[config.mk]
export PLATFORM = ihp-sg13g2
export DESIGN_NAME = polytone
export DESIGN_NICKNAME = d
export VERILOG_FILES = /design/src/rtl/polytone.sv
export SDC_FILE = /design/constraint.sdc
export NUM_CORES = 1
export LEC_CHECK = 0
export ABC_AREA = 1
export BUFFER_PORTS_ARGS = -buffer_cell sg13g2_buf_2
export CORE_UTILIZATION = 28
export DETAILED_ROUTE_END_ITERATION = 6
export MAX_ROUTING_LAYER = Metal4
export PLACE_DENSITY = 0.5
export SLEW_MARGIN = 20
export SYNTH_ARGS = -nofsm -noshare
export SYNTH_HDL_FRONTEND = slang
export SYNTH_SLANG_ARGS = --single-unit
[constraint.sdc]
create_clock -name clk -period 2.7 [get_ports clk]
set_input_delay 0.27 -clock clk [delete_from_list [all_inputs] [get_ports clk]]
set_output_delay 0.27 -clock clk [all_outputs]
set_load 0.02 [all_outputs]
[src/rtl/polytone.sv]
// polytone: multi-channel square-wave tone generator. Each channel owns a
// half-period divider and an optional toggle-count duration. The channel
// squares are mixed into one speaker bit by a first-order delta-sigma
// accumulator, so the density of ones on the output equals sum/CHANNELS.
module polytone #(
    parameter int CHANNELS  = 4,
    parameter int DIV_WIDTH = 32,
    parameter int DUR_WIDTH = 24,
    parameter int CW        = (CHANNELS > 1) ? $clog2(CHANNELS) : 1
) (
    input  logic                 clk,
    input  logic                 resetn,
    input  logic                 cfg_we,
    input  logic [CW-1:0]        cfg_chan,
    input  logic [DIV_WIDTH-1:0] cfg_divider,
    input  logic [DUR_WIDTH-1:0] cfg_duration,
    input  logic                 mute,
    output logic                 speaker,
    output logic [CHANNELS-1:0]  active,
    output logic [CHANNELS-1:0]  done
);
    // Popcount width holds 0..CHANNELS; the accumulator needs one more bit
    // because acc+sum reaches 2*CHANNELS-1 before the wrap subtraction.
    localparam int SW  = $clog2(CHANNELS + 1);
    localparam int AW  = SW + 1;
    localparam int CWP = CW + 1;
    localparam logic [AW-1:0]  CH_A = AW'(CHANNELS);
    localparam logic [CWP-1:0] CH_C = CWP'(CHANNELS);

    logic [CHANNELS-1:0] sq_vec;
    logic                chan_ok;
    logic [SW-1:0]       sum_next;
    logic [AW-1:0]       t_next;
    logic [AW-1:0]       acc_reg;
    logic [AW-1:0]       acc_next;
    logic                spk_reg;
    logic                spk_next;

    // Selects at or above CHANNELS (possible when CHANNELS is not a power
    // of two) must not touch any channel.
    assign chan_ok = ({1'b0, cfg_chan} < CH_C);

    for (genvar gi = 0; gi < CHANNELS; gi++) begin : g_chan
        logic [DIV_WIDTH-1:0] div_reg;
        logic [DIV_WIDTH-1:0] phase_reg;
        logic [DUR_WIDTH-1:0] rem_reg;
        logic                 sq_reg;
        logic                 done_reg;
        logic                 wr;

        assign wr = cfg_we && chan_ok && (cfg_chan == CW'(gi));

        // Channel divider/duration/square state; a write overrides any
        // toggle or expiry happening on the same edge.
        always_ff @(posedge clk or negedge resetn) begin
            if (!resetn) begin
                div_reg   <= '0;
                phase_reg <= '0;
                rem_reg   <= '0;
                sq_reg    <= 1'b0;
                done_reg  <= 1'b0;
            end else begin
                done_reg <= 1'b0;
                if (wr) begin
                    div_reg   <= cfg_divider;
                    rem_reg   <= cfg_duration;
                    phase_reg <= '0;
                    sq_reg    <= 1'b0;
                end else if (div_reg == '0) begin
                    phase_reg <= '0;
                    sq_reg    <= 1'b0;
                end else if (phase_reg != div_reg) begin
                    phase_reg <= phase_reg + DIV_WIDTH'(1);
                end else begin
                    phase_reg <= '0;
                    if (rem_reg == DUR_WIDTH'(1)) begin
                        // Last toggle: stop the channel and force the square
                        // low, which truncates the high half for odd counts.
                        rem_reg  <= '0;
                        div_reg  <= '0;
                        sq_reg   <= 1'b0;
                        done_reg <= 1'b1;
                    end else begin
                        sq_reg <= ~sq_reg;
                        if (rem_reg != '0) begin
                            rem_reg <= rem_reg - DUR_WIDTH'(1);
                        end
                    end
                end
            end
        end

        assign sq_vec[gi] = sq_reg;
        assign active[gi] = (div_reg != '0);
        assign done[gi]   = done_reg;
    end

    // Count how many channel squares are currently high and form the
    // next delta-sigma accumulator value.
    always_comb begin
        sum_next = '0;
        for (int i = 0; i < CHANNELS; i++) begin
            sum_next = sum_next + SW'(sq_vec[i]);
        end
        t_next = acc_reg + AW'(sum_next);
        if (t_next >= CH_A) begin
            spk_next = 1'b1;
            acc_next = t_next - CH_A;
        end else begin
            spk_next = 1'b0;
            acc_next = t_next;
        end
    end

    // Registered mixer; mute only gates the output, never the accumulator.
    always_ff @(posedge clk or negedge resetn) begin
        if (!resetn) begin
            acc_reg <= '0;
            spk_reg <= 1'b0;
        end else begin
            acc_reg <= acc_next;
            spk_reg <= spk_next;
        end
    end

    assign speaker = spk_reg & ~mute;

endmodule
==> impl_metrics.csv, run 1 <==
group,metric,value,unit
worst_setup_path,cp_data_required_time,2.85,ns
cells_and_area,diodes,0,
global_route,overflow,0,
worst_setup_path,rr_worst_depth,27,
yosys,syn_inst,2291,
clocking,htreeDepth,3,
sta,rsz0062_at_grt,"true",
place,port_buffers,70,
yosys,syn_area,0.03468,sq mm
pwr,p_seq_share,58.1,%
worst_setup_path,critical-path-max-stage-delay,0.22,ns
floorplanning,die_h,387.0,microns
sta,fin_ws,0.1110,ns
drt,wirelength,77.97,mm
cells_and_area,final_common_cell,"dfrbpq_1",
cells_and_area,final_layout_size_suffix_gt1_share,9.038,%
clocking,clock_sinks,365,
worst_setup_path,cp_num_cells,27,
clocking,clk_pin_slew,0.02,ns
worst_setup_path,crit_family,"buffers and inverters",
floorplanning,die_area,0.1497,sq mm
yosys,post_synth.cell_area_avg,15.14,sq um
floorplanning,start_util,28.39,%
yosys,synth.distinct_cells,34,
worst_setup_path,arrival,2.74,ns
yosys,synthMuxAreaShare,0.8894,%
cells_and_area,syn_to_final_growth,12.42,%
worst_hold_path,min_from,"cfg_duration[12]",
place,pre_cts_ws,0.02112,ns
pwr,vdd_drop_max,9201,uV
pwr,clkPwrFrac,30.6,%
worst_setup_path,critPathMostFrequentCell,"buf_1",
drt,routed_via_density,6.326,
cells_and_area,nNetsFinal,2628,
sta,post-route-period-util,95.89,%
sta,holdWs,0.2313,ns
sta,setup-tns-final,0,ns
sta,setup_viol,0,
pwr,switching_power,3166,uW
worst_setup_path,critPathSlowestCell,"dfrbpq_1",
floorplanning,rows,92,
sta,final-hold-violation-count,0,
drt,dr_wl_metal3,38.14,mm
yosys,synth_ff_type,"dfrbpq_1",
worst_setup_path,r2r_start,"g_chan[2].phase_reg[0]",
yosys,syn_nets,2353,
drt,routedWlPerCell,30.38,microns
drt,dr.pass1.iters,4,
pwr,powerDensity,396.9,mW/mm^2
place,gp_congestion,0.6182,
sta,min_period,2.589,ns
cells_and_area,fill_cells,8044,
sta,clock_skew,0.01262,ns
floorplanning,core,0.1222,sq mm
drt,post-route-drc-count,0,
floorplanning,die_w,387.0,microns
yosys,synth_xor_xnor_area_share,5.232,%
yosys,synth_comb_area_leader,"simple AND/OR/NAND/NOR gates",
floorplanning,io_pins,71,
global_route,grt_max_degree,9,
worst_setup_path,crit_type,"reg -> reg",
clocking,clkLatencyLatePin,0.29,ns
clocking,cts_root_buf,"buf_16",
yosys,yosys_warnings,1,
worst_setup_path,cp-startpoint,"g_chan[2].phase_reg[0]",
pwr,power_leakage,5.380,uW
sta,final_max_slew_viol_count,0,
worst_hold_path,hold_depth,3,
clocking,tritoncts.num_buffers,55,
global_route,grt_pass1_vias,16230,
global_route,antenna_found_initial,0,
floorplanning,n_tap_cell,0,
drt,wl_metal4,2.178,mm
drt,via_count,16240,
cells_and_area,layout_common_cells,"dfrbpq_1 (361), nand2_1 (296), inv_1 (285)",
clocking,cts_buffer_depth,3,
worst_setup_path,worstPathMaxFanout,4,
pwr,combinationalPowerShare,11.3,%
sta,drv_fanout,0,
yosys,ys_ff_latch,365,
worst_hold_path,hp-class,"in -> reg",
sta,maxSlewHeadroom,85.05,%
run,drv_cap,0,
yosys,synth-seq-area-share,51.56,%
drt,ant_nets,0,
pwr,p_int,12300,uW
worst_setup_path,startpoint_type,"flop",
yosys,synth_compound_area_share,10.68,%
pwr,p_sw_share,20.46,%
status,outcome,"completed",
worst_setup_path,cp.buffers_inverters,19,
sta,fmax,386.3,MHz
worst_setup_path,critPathCaptureType,"flop",
yosys,synth_simple_gate_area_share,23.48,%
drt,top_layer,"Metal4",
global_route,groute.usage.overall,9.077,%
drt,drt-initial-drc-count,871,
clocking,cts_tree,"done",
global_route,grt_pass1_wl,115.3,mm
drt,wl_metal2,37.65,mm
sta,worstMarginPinSlew,0.3749,ns
place,hpwlAfterDp,60.02,mm
## power by group through the flow
stage / Combinational (uW) / Clock [uW] / Sequential, uW
3_3_place_gp: 1680 / 0 / 9020
6_report: 1740 / 4740 / 8990
3_5_place_dp: 1700 / 0 / 9030
4_1_cts: 1710 / 4780 / 8980
5_1_grt: 1950 / 4980 / 9070
2_1_floorplan: 1350 / 0 / 8790
## stage by stage
stage	cell area (sq um)	std cells	power, uW	util [%]
6_report	38990	2567	15480	31.91
5_1_grt	38990	2567	16000	31.91
4_1_cts	38220	2480	15480	31.28
3_5_place_dp	35610	2422	10730	29.15
3_3_place_gp	35610	2422	10700	29.15
2_1_floorplan	34680	2291	10140	-
## synthesized netlist by cell type, types with 30 or more instances
cell,instances,area (sq um)
nand3_1,31,281.2
nor2b_1,30,272.2
buf_1,112,812.9
nor3_1,132,1198
nor2_1,270,1960
a21oi_1,61,553.4
nor4_1,62,675.0
xor2_1,79,1147
nand2_1,303,2199
nand4_1,44,479.0
xnor2_1,46,667.7
dfrbpq_1,365,17880
o21ai_1,272,2468
inv_1,286,1557
a22oi_1,52,564.1
## worst register-to-register path, stage by stage (launching register included)
cell and delay, ns:
dfrbpq_1 0.22, nand2_2 0.09, nor3_2 0.14, nand4_1 0.20, nor3_2 0.12, nand4_1 0.17
buf_1 0.12, buf_1 0.07, buf_1 0.06, buf_1 0.07, buf_1 0.06, buf_1 0.06
buf_1 0.06, buf_1 0.06, buf_1 0.08, buf_1 0.07, buf_1 0.06, buf_1 0.06
buf_1 0.07, buf_1 0.07, buf_1 0.07, buf_1 0.07, buf_1 0.06, buf_1 0.06
buf_1 0.07, nor2_1 0.08, nor2_1 0.05, nor3_1 0.10
## routing by layer
metal | global-route usage [%] | vias up
Metal2 | 14.62 | 7593
Metal3 | 11.75 | 293
Metal1 | - | 8353
Metal4 | 0.2040 | 0
Metal5 | - | -
## final cells by class
cell class                 count  area [sq um]  share of cell area [%]
timing repair buffer         359          2879                   7.384
inverter                     289          1584                   4.062
multi-input combinational   1496         14030                   35.99
sequential                   365         17890                   45.88
clock buffer                  58          2609                   6.691
## path summary, 6_finish.rpt
kind                                                 to  slack [ns]
worst max-delay path            g_chan[2].phase_reg[13]        0.11
worst min-delay path              g_chan[1].rem_reg[12]        0.23
worst max register to register  g_chan[2].phase_reg[13]        0.11
worst min register to register               acc_reg[3]        0.28
max in group asynchronous         g_chan[2].div_reg[22]        1.52
min in group asynchronous        g_chan[3].phase_reg[0]        0.45
## repair_timing
item / in CTS / in global routing
hold buffers: 0 / 0
setup buffers: 0 / 87
gates resized for setup: 0 / 27
endpoints found under the setup margin: 0 / 88
## kinds of logic (layout without fill, tap and decap cells)
group | count (synthesis) | in the layout
AND/OR/NAND/NOR | 960 | 960
buffers and inverters | 430 | 706
AO/OA/AOI/OAI | 394 | 394
flip-flops | 365 | 365
XOR/XNOR | 125 | 125
multiplexers | 17 | 17
(Power assumes the default switching activity.)
==> run 2, diff against run 1 <==
--- a/config.mk
+++ b/config.mk
@@ -10,7 +10,6 @@
 export CORE_UTILIZATION = 28
 export DETAILED_ROUTE_END_ITERATION = 6
 export MAX_ROUTING_LAYER = Metal4
-export PLACE_DENSITY = 0.5
 export SLEW_MARGIN = 20
 export SYNTH_ARGS = -nofsm -noshare
 export SYNTH_HDL_FRONTEND = slang
==> impl_metrics.csv, run 2 (same netlist as run 1, synthesis figures left out) <==
group,metric,value,unit
worst_setup_path,worstPathMaxFanout,4,
sta,rsz0062_at_grt,"true",
sta,final_max_slew_viol_count,0,
worst_setup_path,crit_type,"reg -> reg",
sta,clock_skew,0.008183,ns
worst_setup_path,critPathSlowestCell,"nand4_1",
clocking,clk_pin_slew,0.03,ns
global_route,overflow,0,
pwr,vdd_drop_max,10550,uV
worst_setup_path,crit_family,"simple AND/OR/NAND/NOR gates",
place,dpl_cell_area,0.03545,sq mm
worst_setup_path,r2r_start,"g_chan[2].phase_reg[1]",
global_route,grt_pass1_vias,15950,
cells_and_area,postLayoutCellArea,0.03862,sq mm
global_route,grt_max_degree,9,
worst_setup_path,cp_data_required_time,2.86,ns
drt,wl_metal4,1.493,mm
place,port_buffers,70,
clocking,clock_sinks,365,
floorplanning,n_tap_cell,0,
drt,routedWlPerCell,28.85,microns
drt,top_layer,"Metal4",
cells_and_area,final_layout_size_suffix_gt1_share,9.214,%
drt,post-route-drc-count,0,
clocking,cts_tree,"done",
worst_setup_path,rrSetupSlack,0.005,ns
worst_hold_path,hp-class,"in -> reg",
drt,routed_via_density,6.286,
worst_setup_path,critical-path-max-stage-delay,0.23,ns
worst_setup_path,crit_chain,"nand2_2 -> nor3_2 -> nand4_1 -> nor3_2 -> nand4_1 -> nor3_2 -> nand4_1 -> nor3_2 -> nand4_1 -> nor3_2 -> nand3_1 -> buf_4 -> nor3_2 -> nand2_2 -> nand2b_1 -> nor2b_1",
floorplanning,die_area,0.1497,sq mm
cells_and_area,nNetsFinal,2579,
floorplanning,start_util,28.39,%
global_route,groute.usage.overall,8.516,%
worst_setup_path,cp-endpoint,"g_chan[2].phase_reg[31]",
place,gp_congestion,0.6299,
drt,wirelength,72.64,mm
worst_setup_path,startpoint_type,"flop",
floorplanning,die_h,387.0,microns
sta,worstMarginPinSlew,0.3198,ns
sta,drv_fanout,0,
cells_and_area,final_common_cell,"dfrbpq_1",
worst_setup_path,arrival,2.86,ns
place,placedCellCount,2405,
sta,final-hold-violation-count,0,
run,drv_cap,0,
clocking,clkLatencyLatePin,0.28,ns
pwr,power_leakage,5.412,uW
sta,fmax,371.0,MHz
clocking,cts_buffer_depth,3,
clocking,tritoncts.num_buffers,55,
worst_setup_path,cp_num_cells,16,
clocking,cts_root_buf,"buf_16",
worst_setup_path,rr_worst_depth,16,
sta,min_period,2.695,ns
global_route,grt_pass1_wl,109.6,mm
clocking,htreeDepth,3,
worst_setup_path,critPathMostFrequentCell,"nor3_2",
drt,ant_nets,0,
pwr,powerDensity,400.8,mW/mm^2
cells_and_area,syn_to_final_growth,11.36,%
drt,dr.pass1.iters,5,
worst_setup_path,critPathCaptureType,"flop",
worst_setup_path,reg2reg_to,"g_chan[2].phase_reg[31]",
status,outcome,"completed",
worst_setup_path,cp-startpoint,"g_chan[2].phase_reg[1]",
drt,via_count,15830,
drt,wl_metal2,34.88,mm
sta,post-route-period-util,99.82,%
worst_setup_path,cp.buffers_inverters,1,
floorplanning,rows,92,
sta,setup-tns-final,0,ns
cells_and_area,layout_common_cells,"dfrbpq_1 (358), nand2_1 (294), inv_1 (284)",
floorplanning,die_w,387.0,microns
drt,drt-initial-drc-count,864,
place,hpwlAfterDp,55.96,mm
floorplanning,io_pins,71,
sta,maxSlewHeadroom,87.25,%
cells_and_area,stdcell_count,2518,
cells_and_area,diodes,0,
floorplanning,core,0.1222,sq mm
drt,dr_wl_metal3,36.27,mm
global_route,antenna_found_initial,0,
sta,setup_viol,0,
==> run 2: changes by cell type in the layout (fill, tap and decap cells not counted), moves of 2 or more <==
cell      delta
nand2_1      -2
buf_1       -39
dfrbpq_1     -3
nor3_2       +2
buf_2        -7
nor3_1       -2
dfrbpq_2     +3
buf_8        -2
nand2_2      +2
==> run 2: repair_timing <==
item / 4_1_cts / 5_1_grt
hold buffers: 0 / 0
setup endpoints to repair: 19 / 87
resized for setup: 4 / 37
setup buffers: 1 / 54
pin swaps: 1 / 38
==> run 2: per-stage QoR <==
| stage | power, uW | setup WS (ns) | utilization [%] | hold slack, ns |
|---|---|---|---|---|
| 2_1_floorplan | 10140 | 0.3531 | - | 0.2659 |
| 3_5_place_dp | 10690 | -0.04262 | 29.01 | 0.2793 |
| 4_1_cts | 15420 | 0.004480 | 31.16 | 0.1626 |
| 3_3_place_gp | 10650 | 0.1126 | 29.01 | 0.2777 |
| 6_report | 15480 | 0.004773 | 31.61 | 0.2082 |
| 5_1_grt | 15970 | -0.2446 | 31.61 | 0.1815 |
==> run 2: layout make-up <==
| cell class | instances | area [sq um] |
|---|---|---|
| Fill cell | 8019 | 83570 |
| Sequential cell | 365 | 17890 |
| Clock buffer | 58 | 2609 |
| Timing Repair Buffer | 310 | 2471 |
| Multi-Input combinational cell | 1496 | 14060 |
| Inverter | 289 | 1586 |
==> run 2: worst min path at each step <==
stage | cells past startpoint | slack, ns | to | start
after global placement | 1 | 0.28 | acc_reg[3] | acc_reg[3]
after detailed placement | 1 | 0.28 | acc_reg[3] | acc_reg[3]
after global routing | 3 | 0.18 | g_chan[1].rem_reg[18] | cfg_duration[18]
after CTS | 3 | 0.16 | g_chan[1].rem_reg[14] | cfg_duration[14]
final | 3 | 0.21 | g_chan[1].rem_reg[14] | cfg_duration[14]
after floorplan | 1 | 0.27 | acc_reg[3] | acc_reg[3]
==> run 2: worst min-delay path, cell delays in order <==
cell,delay [ns]
buf_2,0.06
nor2_1,0.06
o21ai_1,0.06
==> run 2: power by group <==
group	internal (uW)	total, uW	switching, uW
combinational	770	1750	977
sequential	8440	8990	541
clock	3100	4750	1640
==> run 2: layer usage <==
layer	vias to the layer above	track usage, %
Metal3	273	11.34
Metal2	7305	13.48
Metal5	-	-
Metal1	8250	-
Metal4	0	0.03073
==> run 3, diff against run 2 <==
--- a/config.mk
+++ b/config.mk
@@ -9,6 +9,7 @@
 export BUFFER_PORTS_ARGS = -buffer_cell sg13g2_buf_2
 export CORE_UTILIZATION = 28
 export DETAILED_ROUTE_END_ITERATION = 6
+export GPL_TIMING_DRIVEN = 0
 export MAX_ROUTING_LAYER = Metal4
 export SLEW_MARGIN = 20
 export SYNTH_ARGS = -nofsm -noshare
==> impl_metrics.csv, run 3 (same netlist as run 1, synthesis figures left out) <==
group,metric,value,unit
floorplanning,core,0.1222,sq mm
worst_setup_path,startpoint_type,"flop",
place,gp_congestion,0.6161,
cells_and_area,layout_common_cells,"buf_1 (414), dfrbpq_1 (359), nand2_1 (284)",
drt,routedWlPerCell,29.37,microns
drt,ant_nets,0,
clocking,cts_buffer_depth,3,
worst_setup_path,crit_type,"reg -> reg",
sta,post-route-period-util,103.8,%
cells_and_area,diodes,0,
cells_and_area,final_common_cell,"buf_1",
global_route,metal3_usage,12.25,%
sta,holdWs,0.2343,ns
sta,setup-tns-final,-0.9741,ns
sta,fmax,357.0,MHz
floorplanning,die_w,387.0,microns
worst_setup_path,critPathCaptureType,"flop",
worst_setup_path,cp_data_required_time,2.86,ns
worst_setup_path,critical-path-max-stage-delay,0.18,ns
sta,worstMarginPinSlew,0.4740,ns
global_route,groute.usage.overall,9.200,%
clocking,htreeDepth,3,
floorplanning,start_util,28.39,%
pwr,vdd_drop_max,5743,uV
cells_and_area,nNetsFinal,2807,
drt,post-route-drc-count,0,
place,port_buffers,69,
cells_and_area,final_layout_size_suffix_gt1_share,10.63,%
status,violations,"negative setup slack",
cells_and_area,fin_util,33.46,%
pwr,power_leakage,5.319,uW
global_route,grt_pass1_vias,16820,
worst_setup_path,critPathMostFrequentCell,"buf_1",
drt,routed_via_density,6.258,
floorplanning,rows,92,
pwr,powerDensity,385.4,mW/mm^2
sta,min_period,2.801,ns
drt,dr.pass1.iters,6,
floorplanning,die_h,387.0,microns
sta,final-hold-violation-count,0,
clocking,cts_root_buf,"buf_16",
sta,clock_skew,0.01187,ns
clocking,tritoncts.num_buffers,55,
global_route,grtUsagemetal2,14.56,%
clocking,clkLatencyLatePin,0.28,ns
global_route,busiest_layer,"Metal2",
sta,final_max_slew_viol_count,0,
run,drv_cap,0,
global_route,overflow,0,
sta,setup_viol,20,
worst_setup_path,arrival,2.96,ns
drt,via_count,17190,
global_route,grt_pass1_wl,117.3,mm
clocking,hold_buffers,0,
cells_and_area,syn_to_final_growth,17.86,%
worst_setup_path,crit_family,"buffers and inverters",
global_route,grt.metal4_usage,0.05029,%
sta,drv_fanout,0,
floorplanning,io_pins,71,
global_route,antenna_found_initial,0,
sta,rsz0062_at_grt,"true",
clocking,clk_pin_slew,0.03,ns
global_route,grt_max_degree,9,
place,hpwlAfterDp,59.74,mm
sta,maxSlewHeadroom,81.09,%
sta,fin_ws,-0.1013,ns
worst_setup_path,worstPathMaxFanout,5,
worst_setup_path,critPathSlowestCell,"dfrbpq_1",
worst_setup_path,cp.buffers_inverters,19,
clocking,cts_tree,"done",
worst_hold_path,hp-class,"in -> reg",
drt,wirelength,80.66,mm
status,outcome,"finished, violations left",
floorplanning,die_area,0.1497,sq mm
drt,drt-initial-drc-count,1096,
floorplanning,n_tap_cell,0,
clocking,clock_sinks,365,
run 3: cell count changes in the layout (fill, tap and decap cells not counted), moves of 5 or more:
cell     before  now
buf_8         2   11
buf_16       57   64
nand2_2      21   31
nor2_1      263  253
nand2_1     294  284
buf_4         7   12
buf_2        85   95
nor2_2       13   23
buf_1       217  414
run 3: final cells by class:
| class | instances | area (sq um) |
|---|---|---|
| sequential | 365 | 17890 |
| clock buffer | 58 | 2609 |
| timing repair buffer | 399 | 3284 |
| buffer | 139 | 1310 |
| inverter | 289 | 1591 |
| fill | 7817 | 81310 |
| multi-input combinational | 1496 | 14190 |
run 3: power breakdown:
part           switching (uW)  internal [uW]
clock                    1660           3100
sequential                494           8440
combinational            1140            923
run 3: worst register-to-register path: cells and delay by family (launching register included):
family	cells	stage delay, ns
AND/OR/NAND/NOR	13	0.99
AO/OA/AOI/OAI	3	0.21
flip-flops	1	0.18
buffers and inverters	19	1.31
run 3: worst paths after layout:
path	start	end	slack, ns	cells past startpoint
max	g_chan[0].rem_reg[0]	g_chan[0].rem_reg[17]	-0.10	35
min	cfg_duration[14]	g_chan[1].rem_reg[14]	0.23	3
max reg2reg	g_chan[0].rem_reg[0]	g_chan[0].rem_reg[17]	-0.10	35
min reg2reg	g_chan[3].phase_reg[0]	g_chan[3].phase_reg[0]	0.27	1
max in group asynchronous	resetn	g_chan[0].div_reg[13]	1.18	6
min in group asynchronous	resetn	g_chan[2].rem_reg[6]	0.75	3
run 3: repair_timing:
action	4_1_cts	5_1_grt
resized for setup	30	69
pin swaps	5	67
setup buffers	37	166
endpoints found under the setup margin	79	107
run 3: routing by layer:
metal	wire, microns	up-vias
Metal1	-	8685
Metal2	37010	7940
Metal3	39870	560
Metal4	3778	0
Metal5	0	-
run 3: metrics by stage:
step | cell area [sq um] | cells | setup WS, ns | power, uW
after floorplan | 34680 | 2291 | 0.3531 | 10140
after global routing | 40880 | 2746 | -0.2948 | 16230
final | 40880 | 2746 | -0.1013 | 15760
after CTS | 39320 | 2595 | 0.001725 | 15590
after global placement | 35310 | 2360 | -2.593 | 10800
after detailed placement | 36330 | 2501 | -0.4232 | 10770
